## config.mk

```make
export PLATFORM = asap7
export DESIGN_NAME = dco_freq_meter
export DESIGN_NICKNAME = d
export VERILOG_FILES = /design/src/rtl/dco_pkg.sv /design/src/rtl/dco_sync_edge.sv /design/src/rtl/dco_freq_meter.sv
export SDC_FILE = /design/constraint.sdc
export NUM_CORES = 1
export LEC_CHECK = 0
export BUFFER_PORTS_ARGS = -buffer_cell BUFx2_ASAP7_75t_R
export CORE_UTILIZATION = 45
export CORNER = WC
export DETAILED_ROUTE_END_ITERATION = 6
export PLACE_DENSITY = 0.76
export SLEW_MARGIN = 20
export SYNTH_ARGS = -nofsm -noshare
export SYNTH_HDL_FRONTEND = slang
export SYNTH_SLANG_ARGS = --single-unit
```

## constraint.sdc

```tcl
# times in ps, capacitances in fF
create_clock -name clk -period 610 [get_ports clk]
set_input_delay 91.5 -clock clk [delete_from_list [all_inputs] [get_ports clk]]
set_output_delay 91.5 -clock clk [all_outputs]
set_load 10 [all_outputs]
```

## src/rtl/dco_pkg.sv

```systemverilog
// Shared definitions for the DCO loop: default widths common to the DCO,
// its frequency meter and the future code controller, plus the meter FSM
// state encoding.
package dco_pkg;

    localparam int DCO_CODE_W = 8;
    localparam int GATE_W     = 16;
    localparam int CNT_W      = 16;

    typedef enum logic [1:0] {
        ST_IDLE    = 2'd0,
        ST_ARM     = 2'd1,
        ST_MEASURE = 2'd2,
        ST_DONE    = 2'd3
    } meter_state_t;

endpackage

```

## src/rtl/dco_sync_edge.sv

```systemverilog
// Brings the free-running DCO output into the clk domain and flags its
// rising edges.
//   clk    : system clock
//   rst    : synchronous, active-high reset of all flops
//   dco_in : DCO output, asynchronous to clk
//   rise   : high for one clk cycle per synchronised rising edge
// A dco_in transition shows up on rise SYNC_STAGES cycles later, so it is
// counted on the edge after that.
module dco_sync_edge #(
    parameter int SYNC_STAGES = 2
) (
    input  logic clk,
    input  logic rst,
    input  logic dco_in,
    output logic rise
);

    logic [SYNC_STAGES-1:0] sync_r;
    logic                   prev_r;

    // Synchroniser chain plus the previous-value flop; prev runs every cycle
    // so one physical edge can never be reported twice.
    always_ff @(posedge clk) begin
        if (rst) begin
            sync_r <= '0;
            prev_r <= 1'b0;
        end else begin
            sync_r <= {sync_r[SYNC_STAGES-2:0], dco_in};
            prev_r <= sync_r[SYNC_STAGES-1];
        end
    end

    assign rise = sync_r[SYNC_STAGES-1] & ~prev_r;

endmodule

```

## src/rtl/dco_freq_meter.sv

```systemverilog
// Counts DCO rising edges over a programmable gate of clk cycles and hands
// the result back through a start/valid handshake.
//   clk         : system clock
//   rst_n       : synchronous reset, active HIGH despite its name
//   dco_in      : DCO output, asynchronous to clk
//   start       : measurement request, honoured only when idle
//   gate_cycles : gate length N, captured when start is accepted
//   busy        : high while a measurement is in progress
//   count_out   : last result, held until the next measurement completes
//   count_valid : one-cycle pulse when count_out/overflow are refreshed
//   overflow    : last result saturated at all-ones
// Latency from accepted start to count_valid is SYNC_STAGES+N+1 cycles.
// Inputs faster than f_clk/2 alias and are not detected.
module dco_freq_meter
    import dco_pkg::*;
#(
    parameter int GATE_W      = dco_pkg::GATE_W,
    parameter int CNT_W       = dco_pkg::CNT_W,
    parameter int SYNC_STAGES = 2
) (
    input  logic              clk,
    input  logic              rst_n,
    input  logic              dco_in,
    input  logic              start,
    input  logic [GATE_W-1:0] gate_cycles,
    output logic              busy,
    output logic [CNT_W-1:0]  count_out,
    output logic              count_valid,
    output logic              overflow
);

    localparam int ARM_W = (SYNC_STAGES > 2) ? $clog2(SYNC_STAGES) : 1;
    localparam logic [ARM_W-1:0]  ARM_LAST = ARM_W'(SYNC_STAGES - 1);
    localparam logic [ARM_W-1:0]  ARM_ONE  = ARM_W'(1'b1);
    localparam logic [GATE_W-1:0] GATE_ONE = GATE_W'(1'b1);
    localparam logic [CNT_W-1:0]  CNT_ONE  = CNT_W'(1'b1);
    localparam logic [CNT_W-1:0]  CNT_MAX  = '1;

    meter_state_t      state_r, state_next_s;
    logic [ARM_W-1:0]  arm_cnt_r, arm_next_s;
    logic [GATE_W-1:0] gate_cnt_r, gate_next_s;
    logic [CNT_W-1:0]  edge_cnt_r, edge_next_s;
    logic              ovf_r, ovf_next_s;
    logic              rise_s;
    logic              busy_r, count_valid_r, overflow_r;
    logic [CNT_W-1:0]  count_out_r;

    dco_sync_edge #(
        .SYNC_STAGES (SYNC_STAGES)
    ) u_sync_edge (
        .clk    (clk),
        .rst    (rst_n),
        .dco_in (dco_in),
        .rise   (rise_s)
    );

    // FSM state register.
    always_ff @(posedge clk) begin
        if (rst_n) begin
            state_r <= ST_IDLE;
        end else begin
            state_r <= state_next_s;
        end
    end

    // Next-state logic together with the gate, arm and edge counter updates.
    always_comb begin
        state_next_s = state_r;
        arm_next_s   = arm_cnt_r;
        gate_next_s  = gate_cnt_r;
        edge_next_s  = edge_cnt_r;
        ovf_next_s   = ovf_r;
        case (state_r)
            ST_IDLE: begin
                if (start) begin
                    state_next_s = ST_ARM;
                    arm_next_s   = '0;
                    gate_next_s  = gate_cycles;
                    edge_next_s  = '0;
                    ovf_next_s   = 1'b0;
                end else begin
                    state_next_s = ST_IDLE;
                end
            end
            ST_ARM: begin
                // Edges seen while the synchroniser flushes are ignored.
                if (arm_cnt_r == ARM_LAST) begin
                    if (gate_cnt_r == '0) begin
                        state_next_s = ST_DONE;
                    end else begin
                        state_next_s = ST_MEASURE;
                    end
                end else begin
                    arm_next_s = arm_cnt_r + ARM_ONE;
                end
            end
            ST_MEASURE: begin
                gate_next_s = gate_cnt_r - GATE_ONE;
                if (rise_s) begin
                    if (edge_cnt_r == CNT_MAX) begin
                        ovf_next_s = 1'b1;
                    end else begin
                        edge_next_s = edge_cnt_r + CNT_ONE;
                    end
                end else begin
                    edge_next_s = edge_cnt_r;
                end
                if (gate_cnt_r == GATE_ONE) begin
                    state_next_s = ST_DONE;
                end else begin
                    state_next_s = ST_MEASURE;
                end
            end
            ST_DONE: begin
                state_next_s = ST_IDLE;
            end
            default: begin
                state_next_s = ST_IDLE;
            end
        endcase
    end

    // Working counters of the measurement in progress.
    always_ff @(posedge clk) begin
        if (rst_n) begin
            arm_cnt_r  <= '0;
            gate_cnt_r <= '0;
            edge_cnt_r <= '0;
            ovf_r      <= 1'b0;
        end else begin
            arm_cnt_r  <= arm_next_s;
            gate_cnt_r <= gate_next_s;
            edge_cnt_r <= edge_next_s;
            ovf_r      <= ovf_next_s;
        end
    end

    // Registered outputs, derived from the next state so they line up with
    // the state they describe; the result is captured on entry to DONE,
    // including any edge seen in the final gate cycle.
    always_ff @(posedge clk) begin
        if (rst_n) begin
            busy_r        <= 1'b0;
            count_valid_r <= 1'b0;
            count_out_r   <= '0;
            overflow_r    <= 1'b0;
        end else begin
            busy_r        <= (state_next_s != ST_IDLE);
            count_valid_r <= (state_next_s == ST_DONE);
            if (state_next_s == ST_DONE) begin
                count_out_r <= edge_next_s;
                overflow_r  <= ovf_next_s;
            end else begin
                count_out_r <= count_out_r;
                overflow_r  <= overflow_r;
            end
        end
    end

    assign busy        = busy_r;
    assign count_valid = count_valid_r;
    assign count_out   = count_out_r;
    assign overflow    = overflow_r;

endmodule

```

==> flow_summary.toml, run 1 <==
[clocking]
cts_buffer_depth = 2
cts_setup_buffers = 0
cts_tree = "done"
postCtsHoldBufs = 0
cts-resized-gates = 0
cts_made_buffers = 9
root_buffer = "BUFx2"
htreeDepth = 3
clkSinkCount = 58
clkTransAtPathRegs_ps = 46
clkLatencyLatePin_ps = 94

[logic_synthesis]
synth_comb_area_leader = "simple AND/OR/NAND/NOR gates"
synth-simple-area-share_pct = 28.2
syn_inst = 363
synth_warnings = 1
synth_cell_types = 32
syn_avg_cell_area_um2 = 0.125
synth-compound-area-share_pct = 23.5
yosys.area_share.xor_xnor_pct = 1.42
yosysSeqAreaShare_pct = 37.4
synthAdderAreaFrac_pct = 0
syn_area_um2 = 45.2
synth_nets = 383
synth-seq-cells = 58

[placed_design]
io_buffers = 38
place_ws_ps = 84.4
gp_congestion = 0.567
placed_cells = 457
hpwl_um = 597
place_area_um2 = 48.8

[global_route]
grt_max_degree = 26
gr-usage-all-layers_pct = 7.28
grt_pass1_wl_um = 1380
grt-ovfl-total = 0
grt_pass1_vias = 3052

[timing]
setup_viol = 0
min_period_ps = 536
skew_ps = 9.89
worst_slack_ps = 73.6
max_freq_mhz = 1860
max_slew_margin_pct = 35.1
rsz0062_at_grt = "no"
tns_ps = 0
slew_violations = 0
period_share_pct = 87.9
hold_viol_final = 0
worst_pin_slew_ps = 208

[drt]
routedWlPerCell_um = 1.73
via_count = 3181
first_pass_iters = 4
wirelength_um = 824
ant_nets = 0
post-route-drc-count = 0
avgViaCountPerCell = 6.70
drtIter0Drc = 96

[cells_and_area]
layout_commonest_cell = "INVx1"
multi_input_area_um2 = 24.0
nNetsFinal = 418
fill_cells = 506
diodes = 0
drive_above_1_share_pct = 29.5
final-seq-area_um2 = 16.9
fin_area_um2 = 51.3
fin_cells = 475
most-common-layout-cells = "59 x INVx1, 58 x DFFHQNx1, 51 x BUFx2"
syn_to_final_growth_pct = 13.4

[setup_path]
r2r_start = "edge_cnt_r[1]"
slowest_stage = "OR5x1"
r2r-end = "count_out[9]"
cpPeakStageDelay_ps = 120
r2r_setup_slack_ps = 74
end_kind = "register"
critPathMaxFanout = 8
crit_top_cell = "OR5x1"
ff2ff_path_depth = 6
critical_path_arrival_ps = 620
crit_type = "register to register"
required_ps = 694
timing.critical_path.cells = "OR4x1 > OR5x1 > OR5x1 > OA211x2 > AOI21x1 > AOI211x1"
start_kind = "register"

[run_status]
status = "finished, final reports clean"

[die]
die_w_um = 12.0
io_pins = 39
dieArea_um2 = 145
core_um2 = 97.1
die_y_um = 12.0
rows = 36
start_util_pct = 46.6

[min_path]
min_path_cells = 2
min-delay-start = "dco_in"
hold_path_class = "input port to register"
whs_endpoint = "u_sync_edge.sync_r[0]"

[power]
p_per_area_nw_per_um2 = 4130
ir_worst_vdd_mv = 1.91
leakage_nw = 612

[job]
max_cap_viol_count = 0
## synthesized netlist by cell type
master | instances | share of area (%)
AO32x1 | 4 | 1.0
XNOR2x2 | 2 | 0.71
BUFx3 | 1 | 0.19
AO22x1 | 4 | 1.2
AOI221x1 | 1 | 0.45
OA211x2 | 6 | 1.5
OAI22x1 | 2 | 0.64
OR4x1 | 12 | 2.7
OR2x2 | 6 | 1.2
AND3x1 | 13 | 2.5
AO221x1 | 5 | 1.6
XOR2x2 | 2 | 0.71
DFFHQNx1 | 58 | 37
AOI211x1 | 11 | 4.3
NAND2x1 | 10 | 1.9
OA21x2 | 17 | 3.8
OA33x2 | 1 | 0.32
NAND3x1 | 2 | 0.71
BUFx6f | 2 | 0.64
AND2x2 | 20 | 3.9
NOR3x1 | 5 | 1.8
NOR2x1 | 40 | 7.7
AOI21x1 | 9 | 2.3
AND4x1 | 8 | 1.8
OAI21x1 | 8 | 2.1
AND5x1 | 2 | 0.52
OR3x1 | 14 | 2.7
AO21x1 | 14 | 2.7
BUFx2 | 18 | 2.9
OR5x1 | 3 | 0.77
OA222x2 | 4 | 1.5
INVx1 | 59 | 5.7
## where the power goes
| part | internal, mW | total, mW | switching, mW | leakage, nW |
|---|---|---|---|---|
| clock | 0.0534 | 0.0858 | 0.0323 | 41.5 |
| combinational | 0.0136 | 0.0303 | 0.0163 | 420 |
| sequential | 0.0922 | 0.0956 | 0.00328 | 151 |
| total | 0.159 | 0.212 | 0.0519 | 612 |
## registers in the layout, indices dropped and copies added, names as in the netlist
name	cells
arm_cnt_r	1
busy	1
count_out	16
count_valid	1
edge_cnt_r	16
gate_cnt_r	16
overflow	1
ovf_r	1
state_r	2
u_sync_edge.prev_r	1
u_sync_edge.sync_r	2
## metal layers
metal / global-route usage, % / routed length (um)
M7: 0 / 0
M6: 0 / 0
M5: 2.97 / 33
M4: 2.42 / 80
M3: 13.9 / 388
M2: 16.4 / 322
## cell type report
cell class	instances	share of cell area, %
clock buffers	16	4.35
flip-flops and latches	58	33.0
multi-input cells	225	46.8
inverters	59	5.03
well taps	72	4.09
repair buffers	45	6.71
## kinds of logic after synthesis
kind of cell / Yosys count
and+or+nand+nor: 135
xor gates and xnor gates: 4
DFF: 58
buffers and inverters: 80
AOI/OAI and AO/OA: 86
## through the flow
step / util [%] / hold WS (ps) / power, mW
floorplan: - / 71.7 / 0.125
global placement: 50.3 / 72.3 / 0.129
detailed placement: 50.3 / 73.2 / 0.129
CTS: 52.6 / 19.8 / 0.212
global route: 52.8 / 14.5 / 0.217
finish: 52.8 / 22.3 / 0.212
## worst max-delay path: cells and delay by family, from the launching register on
| family | cells | cell delay (ps) |
|---|---|---|
| simple gates | 3 | 309 |
| compound gates | 3 | 116 |
| flops | 1 | 103 |
## worst max-delay path by stage
stage	to	slack, ps	depth (start not counted)	startpoint
2_1_floorplan	count_out[7]	80	8	edge_cnt_r[1]
3_3_place_gp	count_out[7]	87	6	edge_cnt_r[1]
3_5_place_dp	count_out[7]	84	6	edge_cnt_r[1]
4_1_cts	count_out[7]	76	6	edge_cnt_r[1]
5_1_grt	count_out[9]	58	6	edge_cnt_r[1]
6_report	count_out[9]	74	6	edge_cnt_r[1]
Note: power is estimated with default switching activity, not from simulation.
==> run 2: changes to the inputs <==
- CORE_MARGIN: unset -> 2.5
- CORE_UTILIZATION: 45 -> 40
- PLACE_DENSITY: 0.76 -> 0.7
==> run 2 against run 1 <==
Flip-flop and latch count unchanged. Via count up 2.4%. Register-to-register slack worse by 5 ps.
==> flow_summary.toml, run 2 (synthesis gave the netlist of run 1 again) <==
[drt]
via_count = 3256
route.m4.wl_um = 61
post-route-drc-count = 0
m3_length_um = 424
avgViaCountPerCell = 6.81
routedWlPerCell_um = 1.89
wirelength_um = 905
drtIter0Drc = 78
ant_nets = 0
routedLengthm2_um = 370
first_pass_iters = 4

[die]
io_pins = 39
die_y_um = 15.6
rows = 38
dieArea_um2 = 244
start_util_pct = 41.6
die_w_um = 15.6
core_um2 = 109

[min_path]
hold_path_class = "input port to register"
whs_endpoint = "u_sync_edge.sync_r[0]"
min-delay-start = "dco_in"
min_path_cells = 2

[timing]
slew_violations = 0
hold_viol_final = 0
min_period_ps = 542
period_share_pct = 88.8
setup_viol = 0
tns_ps = 0
max_freq_mhz = 1850
max_slew_margin_pct = 35.5
worst_pin_slew_ps = 206
rsz0062_at_grt = "no"
worst_slack_ps = 68.3
skew_ps = 9.13

[setup_path]
r2r-end = "count_out[15]"
required_ps = 676
end_kind = "register"
r2r_setup_slack_ps = 68
critPathMaxFanout = 8
r2r_start = "edge_cnt_r[0]"
crit_type = "register to register"
start_kind = "register"
ff2ff_path_depth = 6
critical_path_arrival_ps = 608

[placed_design]
place_ws_ps = 79.6
gp_congestion = 0.575
io_buffers = 38
hpwl_um = 670

[clocking]
cts_made_buffers = 9
cts-resized-gates = 0
postCtsHoldBufs = 0
cts_tree = "done"
htreeDepth = 3
cts_buffer_depth = 2
clkTransAtPathRegs_ps = 48
clkLatencyLatePin_ps = 94
cts_setup_buffers = 0
clkSinkCount = 58
root_buffer = "BUFx2"

[run_status]
status = "finished, final reports clean"

[cells_and_area]
layout_commonest_cell = "INVx1"
fill_cells = 571
drive_above_1_share_pct = 29.4
diodes = 0
most-common-layout-cells = "59 x INVx1, 58 x DFFHQNx1, 52 x BUFx2"
nNetsFinal = 418
syn_to_final_growth_pct = 12.3
final-seq-area_um2 = 16.9
fin_util_pct = 46.8
multi_input_area_um2 = 24.0

[power]
swShare_pct = 26.6
comb_power_share_pct = 16.1
leakage_nw = 597
p_per_area_nw_per_um2 = 3750
ir_worst_vdd_mv = 1.69
power_switching_mw = 0.0507
p_clk_share_pct = 33.7
p_int_mw = 0.139
seqPwrFrac_pct = 50.2

[global_route]
grt_max_degree = 22
gr-usage-all-layers_pct = 4.54
grt-ovfl-total = 0
grt_pass1_wl_um = 1450
grt_pass1_vias = 3026

[job]
max_cap_viol_count = 0
run 2: worst max-delay path by stage:
| stage | startpoint | to | depth (start not counted) |
|---|---|---|---|
| floorplan | edge_cnt_r[1] | count_out[7] | 8 |
| global placement | edge_cnt_r[1] | count_out[15] | 6 |
| detailed placement | edge_cnt_r[1] | count_out[15] | 6 |
| CTS | edge_cnt_r[1] | count_out[15] | 6 |
| global route | edge_cnt_r[1] | count_out[9] | 6 |
| finish | edge_cnt_r[0] | count_out[15] | 6 |
run 2: cell type report:
type | count | share of cell area [%]
inverters | 59 | 5.08
clock buffers | 15 | 3.10
flip-flops and latches | 58 | 33.3
multi-input cells | 225 | 47.3
well taps | 76 | 4.36
repair buffers | 45 | 6.83
run 2: routing by layer:
| layer | global-route usage (%) | share of wire, % | vias to the layer above |
|---|---|---|---|
| M1 | - | - | 1314 |
| M2 | 9.90 | 41 | 1765 |
| M3 | 8.47 | 47 | 139 |
| M4 | 1.41 | 6.7 | 38 |
| M5 | 2.47 | 5.4 | 0 |
| M6 | 0 | 0 | 0 |
| M7 | 0 | 0 | - |
run 2: metrics by stage:
step / instance area [um2] / power (mW) / hold slack [ps] / cells
floorplan: 45.2 / 0.125 / 71.7 / 363
CTS: 50.5 / 0.191 / 16.1 / 476
finish: 50.8 / 0.191 / 21.2 / 478
global placement: 48.9 / 0.129 / 72.3 / 461
detailed placement: 48.9 / 0.129 / 72.1 / 461
global route: 50.8 / 0.196 / 8.56 / 478
run 2: power by group through the flow:
| stage | sequential, mW | clock (mW) | combinational, mW |
|---|---|---|---|
| floorplan | 0.0986 | 0 | 0.0259 |
| global placement | 0.0993 | 0 | 0.0297 |
| detailed placement | 0.0993 | 0 | 0.0300 |
| CTS | 0.0956 | 0.0651 | 0.0301 |
| global route | 0.0959 | 0.0678 | 0.0321 |
| finish | 0.0957 | 0.0642 | 0.0307 |
run 2: critical path: stages (launching register included):
cell and delay [ps]:
DFFHQNx1 104, OR4x1 87, OR5x1 120, OR3x1 69
OR5x1 75, OA21x2 34, AOI211x1 24
==> run 3: changes to the inputs <==
- GPL_TIMING_DRIVEN: unset -> 0
- SKIP_LAST_GASP: unset -> 1
==> run 3 against run 2 <==
Total power about the same. Worst hold slack got worse by 1.7 ps. Clock power fell by 1%. Register-to-register slack lost 34 ps. Sequential share of layout area down 0.63 points. Clock-buffer cell count increased by 1. Flip-flop and latch count is the same. Critical path depth rose by 2. Critical path type unchanged. Critical endpoint is now count_out[13].
==> flow_summary.toml, run 3 (synthesis gave the netlist of run 1 again) <==
[setup_path]
critPathMaxFanout = 10
r2r-end = "count_out[13]"
required_ps = 678
r2r_start = "gate_cnt_r[8]"
end_kind = "register"
critical_path_arrival_ps = 643
start_kind = "register"
crit_type = "register to register"
r2r_setup_slack_ps = 35
ff2ff_path_depth = 8

[cells_and_area]
most-common-layout-cells = "67 x BUFx2, 59 x INVx1, 58 x DFFHQNx1"
fill_cells = 552
diodes = 0
layout_commonest_cell = "BUFx2"
syn_to_final_growth_pct = 14.5
nNetsFinal = 432
drive_above_1_share_pct = 31.9

[power]
ir_worst_vdd_mv = 1.58
swShare_pct = 27.4
comb_power_share_pct = 16.7
p_int_mw = 0.138
p_total_mw = 0.190
p_per_area_nw_per_um2 = 3680
power_switching_mw = 0.0522
p_clk_share_pct = 33.2
leakage_nw = 618
seqPwrFrac_pct = 50.1

[clocking]
htreeDepth = 3
root_buffer = "BUFx2"
cts_setup_buffers = 0
clkSinkCount = 58
cts_buffer_depth = 2
cts_tree = "done"
clkTransAtPathRegs_ps = 47
clkLatencyLatePin_ps = 94
cts_made_buffers = 9
postCtsHoldBufs = 0
cts-resized-gates = 0

[global_route]
grt_max_degree = 11
grt_pass1_wl_um = 1540
grt-ovfl-total = 0
grt_pass1_vias = 3124
gr-usage-all-layers_pct = 4.85

[min_path]
min-delay-start = "dco_in"
hold_path_class = "input port to register"
min_path_cells = 2
whs_endpoint = "u_sync_edge.sync_r[0]"

[placed_design]
gp_congestion = 0.557
hpwl_um = 731
io_buffers = 38
place_ws_ps = 43.6

[timing]
max_slew_margin_pct = 51.9
worst_slack_ps = 34.6
slew_violations = 0
worst_pin_slew_ps = 154
min_period_ps = 575
tns_ps = 0
period_share_pct = 94.3
skew_ps = 9.16
setup_viol = 0
max_freq_mhz = 1740
hold_viol_final = 0
hold_ws_ps = 19.5
rsz0062_at_grt = "no"

[drt]
drtIter0Drc = 64
routedWlPerCell_um = 1.97
first_pass_iters = 2
avgViaCountPerCell = 6.76
route.m4.wl_um = 89
wirelength_um = 973
via_count = 3332
routedLengthm2_um = 382
m3_length_um = 453
post-route-drc-count = 0
ant_nets = 0

[die]
rows = 38
die_y_um = 15.6
io_pins = 39
die_w_um = 15.6
core_um2 = 109
dieArea_um2 = 244
start_util_pct = 41.6

[run_status]
status = "finished, final reports clean"

[job]
max_cap_viol_count = 0
==> run 3: power by group through the flow <==
stage               logic, mW  registers (mW)  clock network (mW)
floorplan              0.0259          0.0986                   0
global placement       0.0313          0.0990                   0
detailed placement     0.0315          0.0990                   0
CTS                    0.0316          0.0953              0.0641
global route           0.0331          0.0955              0.0675
finish                 0.0318          0.0953              0.0633
==> run 3: per-layer routing <==
layer	share of wire, %	GRT usage, %
M2	39	10.8
M3	47	9.05
M4	9.1	1.63
M5	4.9	2.29
M6	0	0
M7	0	0
==> run 3: how the worst max path moves through the flow <==
stage	startpoint	end	slack, ps	depth (start not counted)
after detailed placement	gate_cnt_r[8]	count_out[13]	44	8
after floorplan	edge_cnt_r[1]	count_out[7]	80	8
after global placement	gate_cnt_r[8]	count_out[13]	49	8
after global routing	gate_cnt_r[8]	count_out[13]	14	8
after CTS	gate_cnt_r[8]	count_out[13]	33	8
final	gate_cnt_r[8]	count_out[13]	35	8
==> run 3: metrics by stage <==
| stage | utilization, % | instance area (um2) | instances |
|---|---|---|---|
| 2_1_floorplan | - | 45.2 | 363 |
| 3_3_place_gp | 46.2 | 50.2 | 477 |
| 3_5_place_dp | 46.2 | 50.2 | 477 |
| 4_1_cts | 47.7 | 51.8 | 493 |
| 5_1_grt | 47.7 | 51.8 | 493 |
| 6_report | 47.7 | 51.8 | 493 |
==> run 3: cell type report <==
type,count,area [um2],area share (%)
clock buffers,16,1.56,3.01
inverters,59,2.58,4.99
repair buffers,38,2.77,5.35
well taps,76,2.22,4.28
flip-flops and latches,58,16.9,32.7
multi-input cells,225,24.0,46.4
plain buffers,21,1.69,3.27
==> run 3: critical path, stage by stage (launching register included) <==
cell and delay, ps:
DFFHQNx1 108, AND4x1 65, AND5x1 81, AND5x1 68
AO21x1 45, BUFx2 69, BUFx3 63, NOR2x1 25
AOI211x1 23
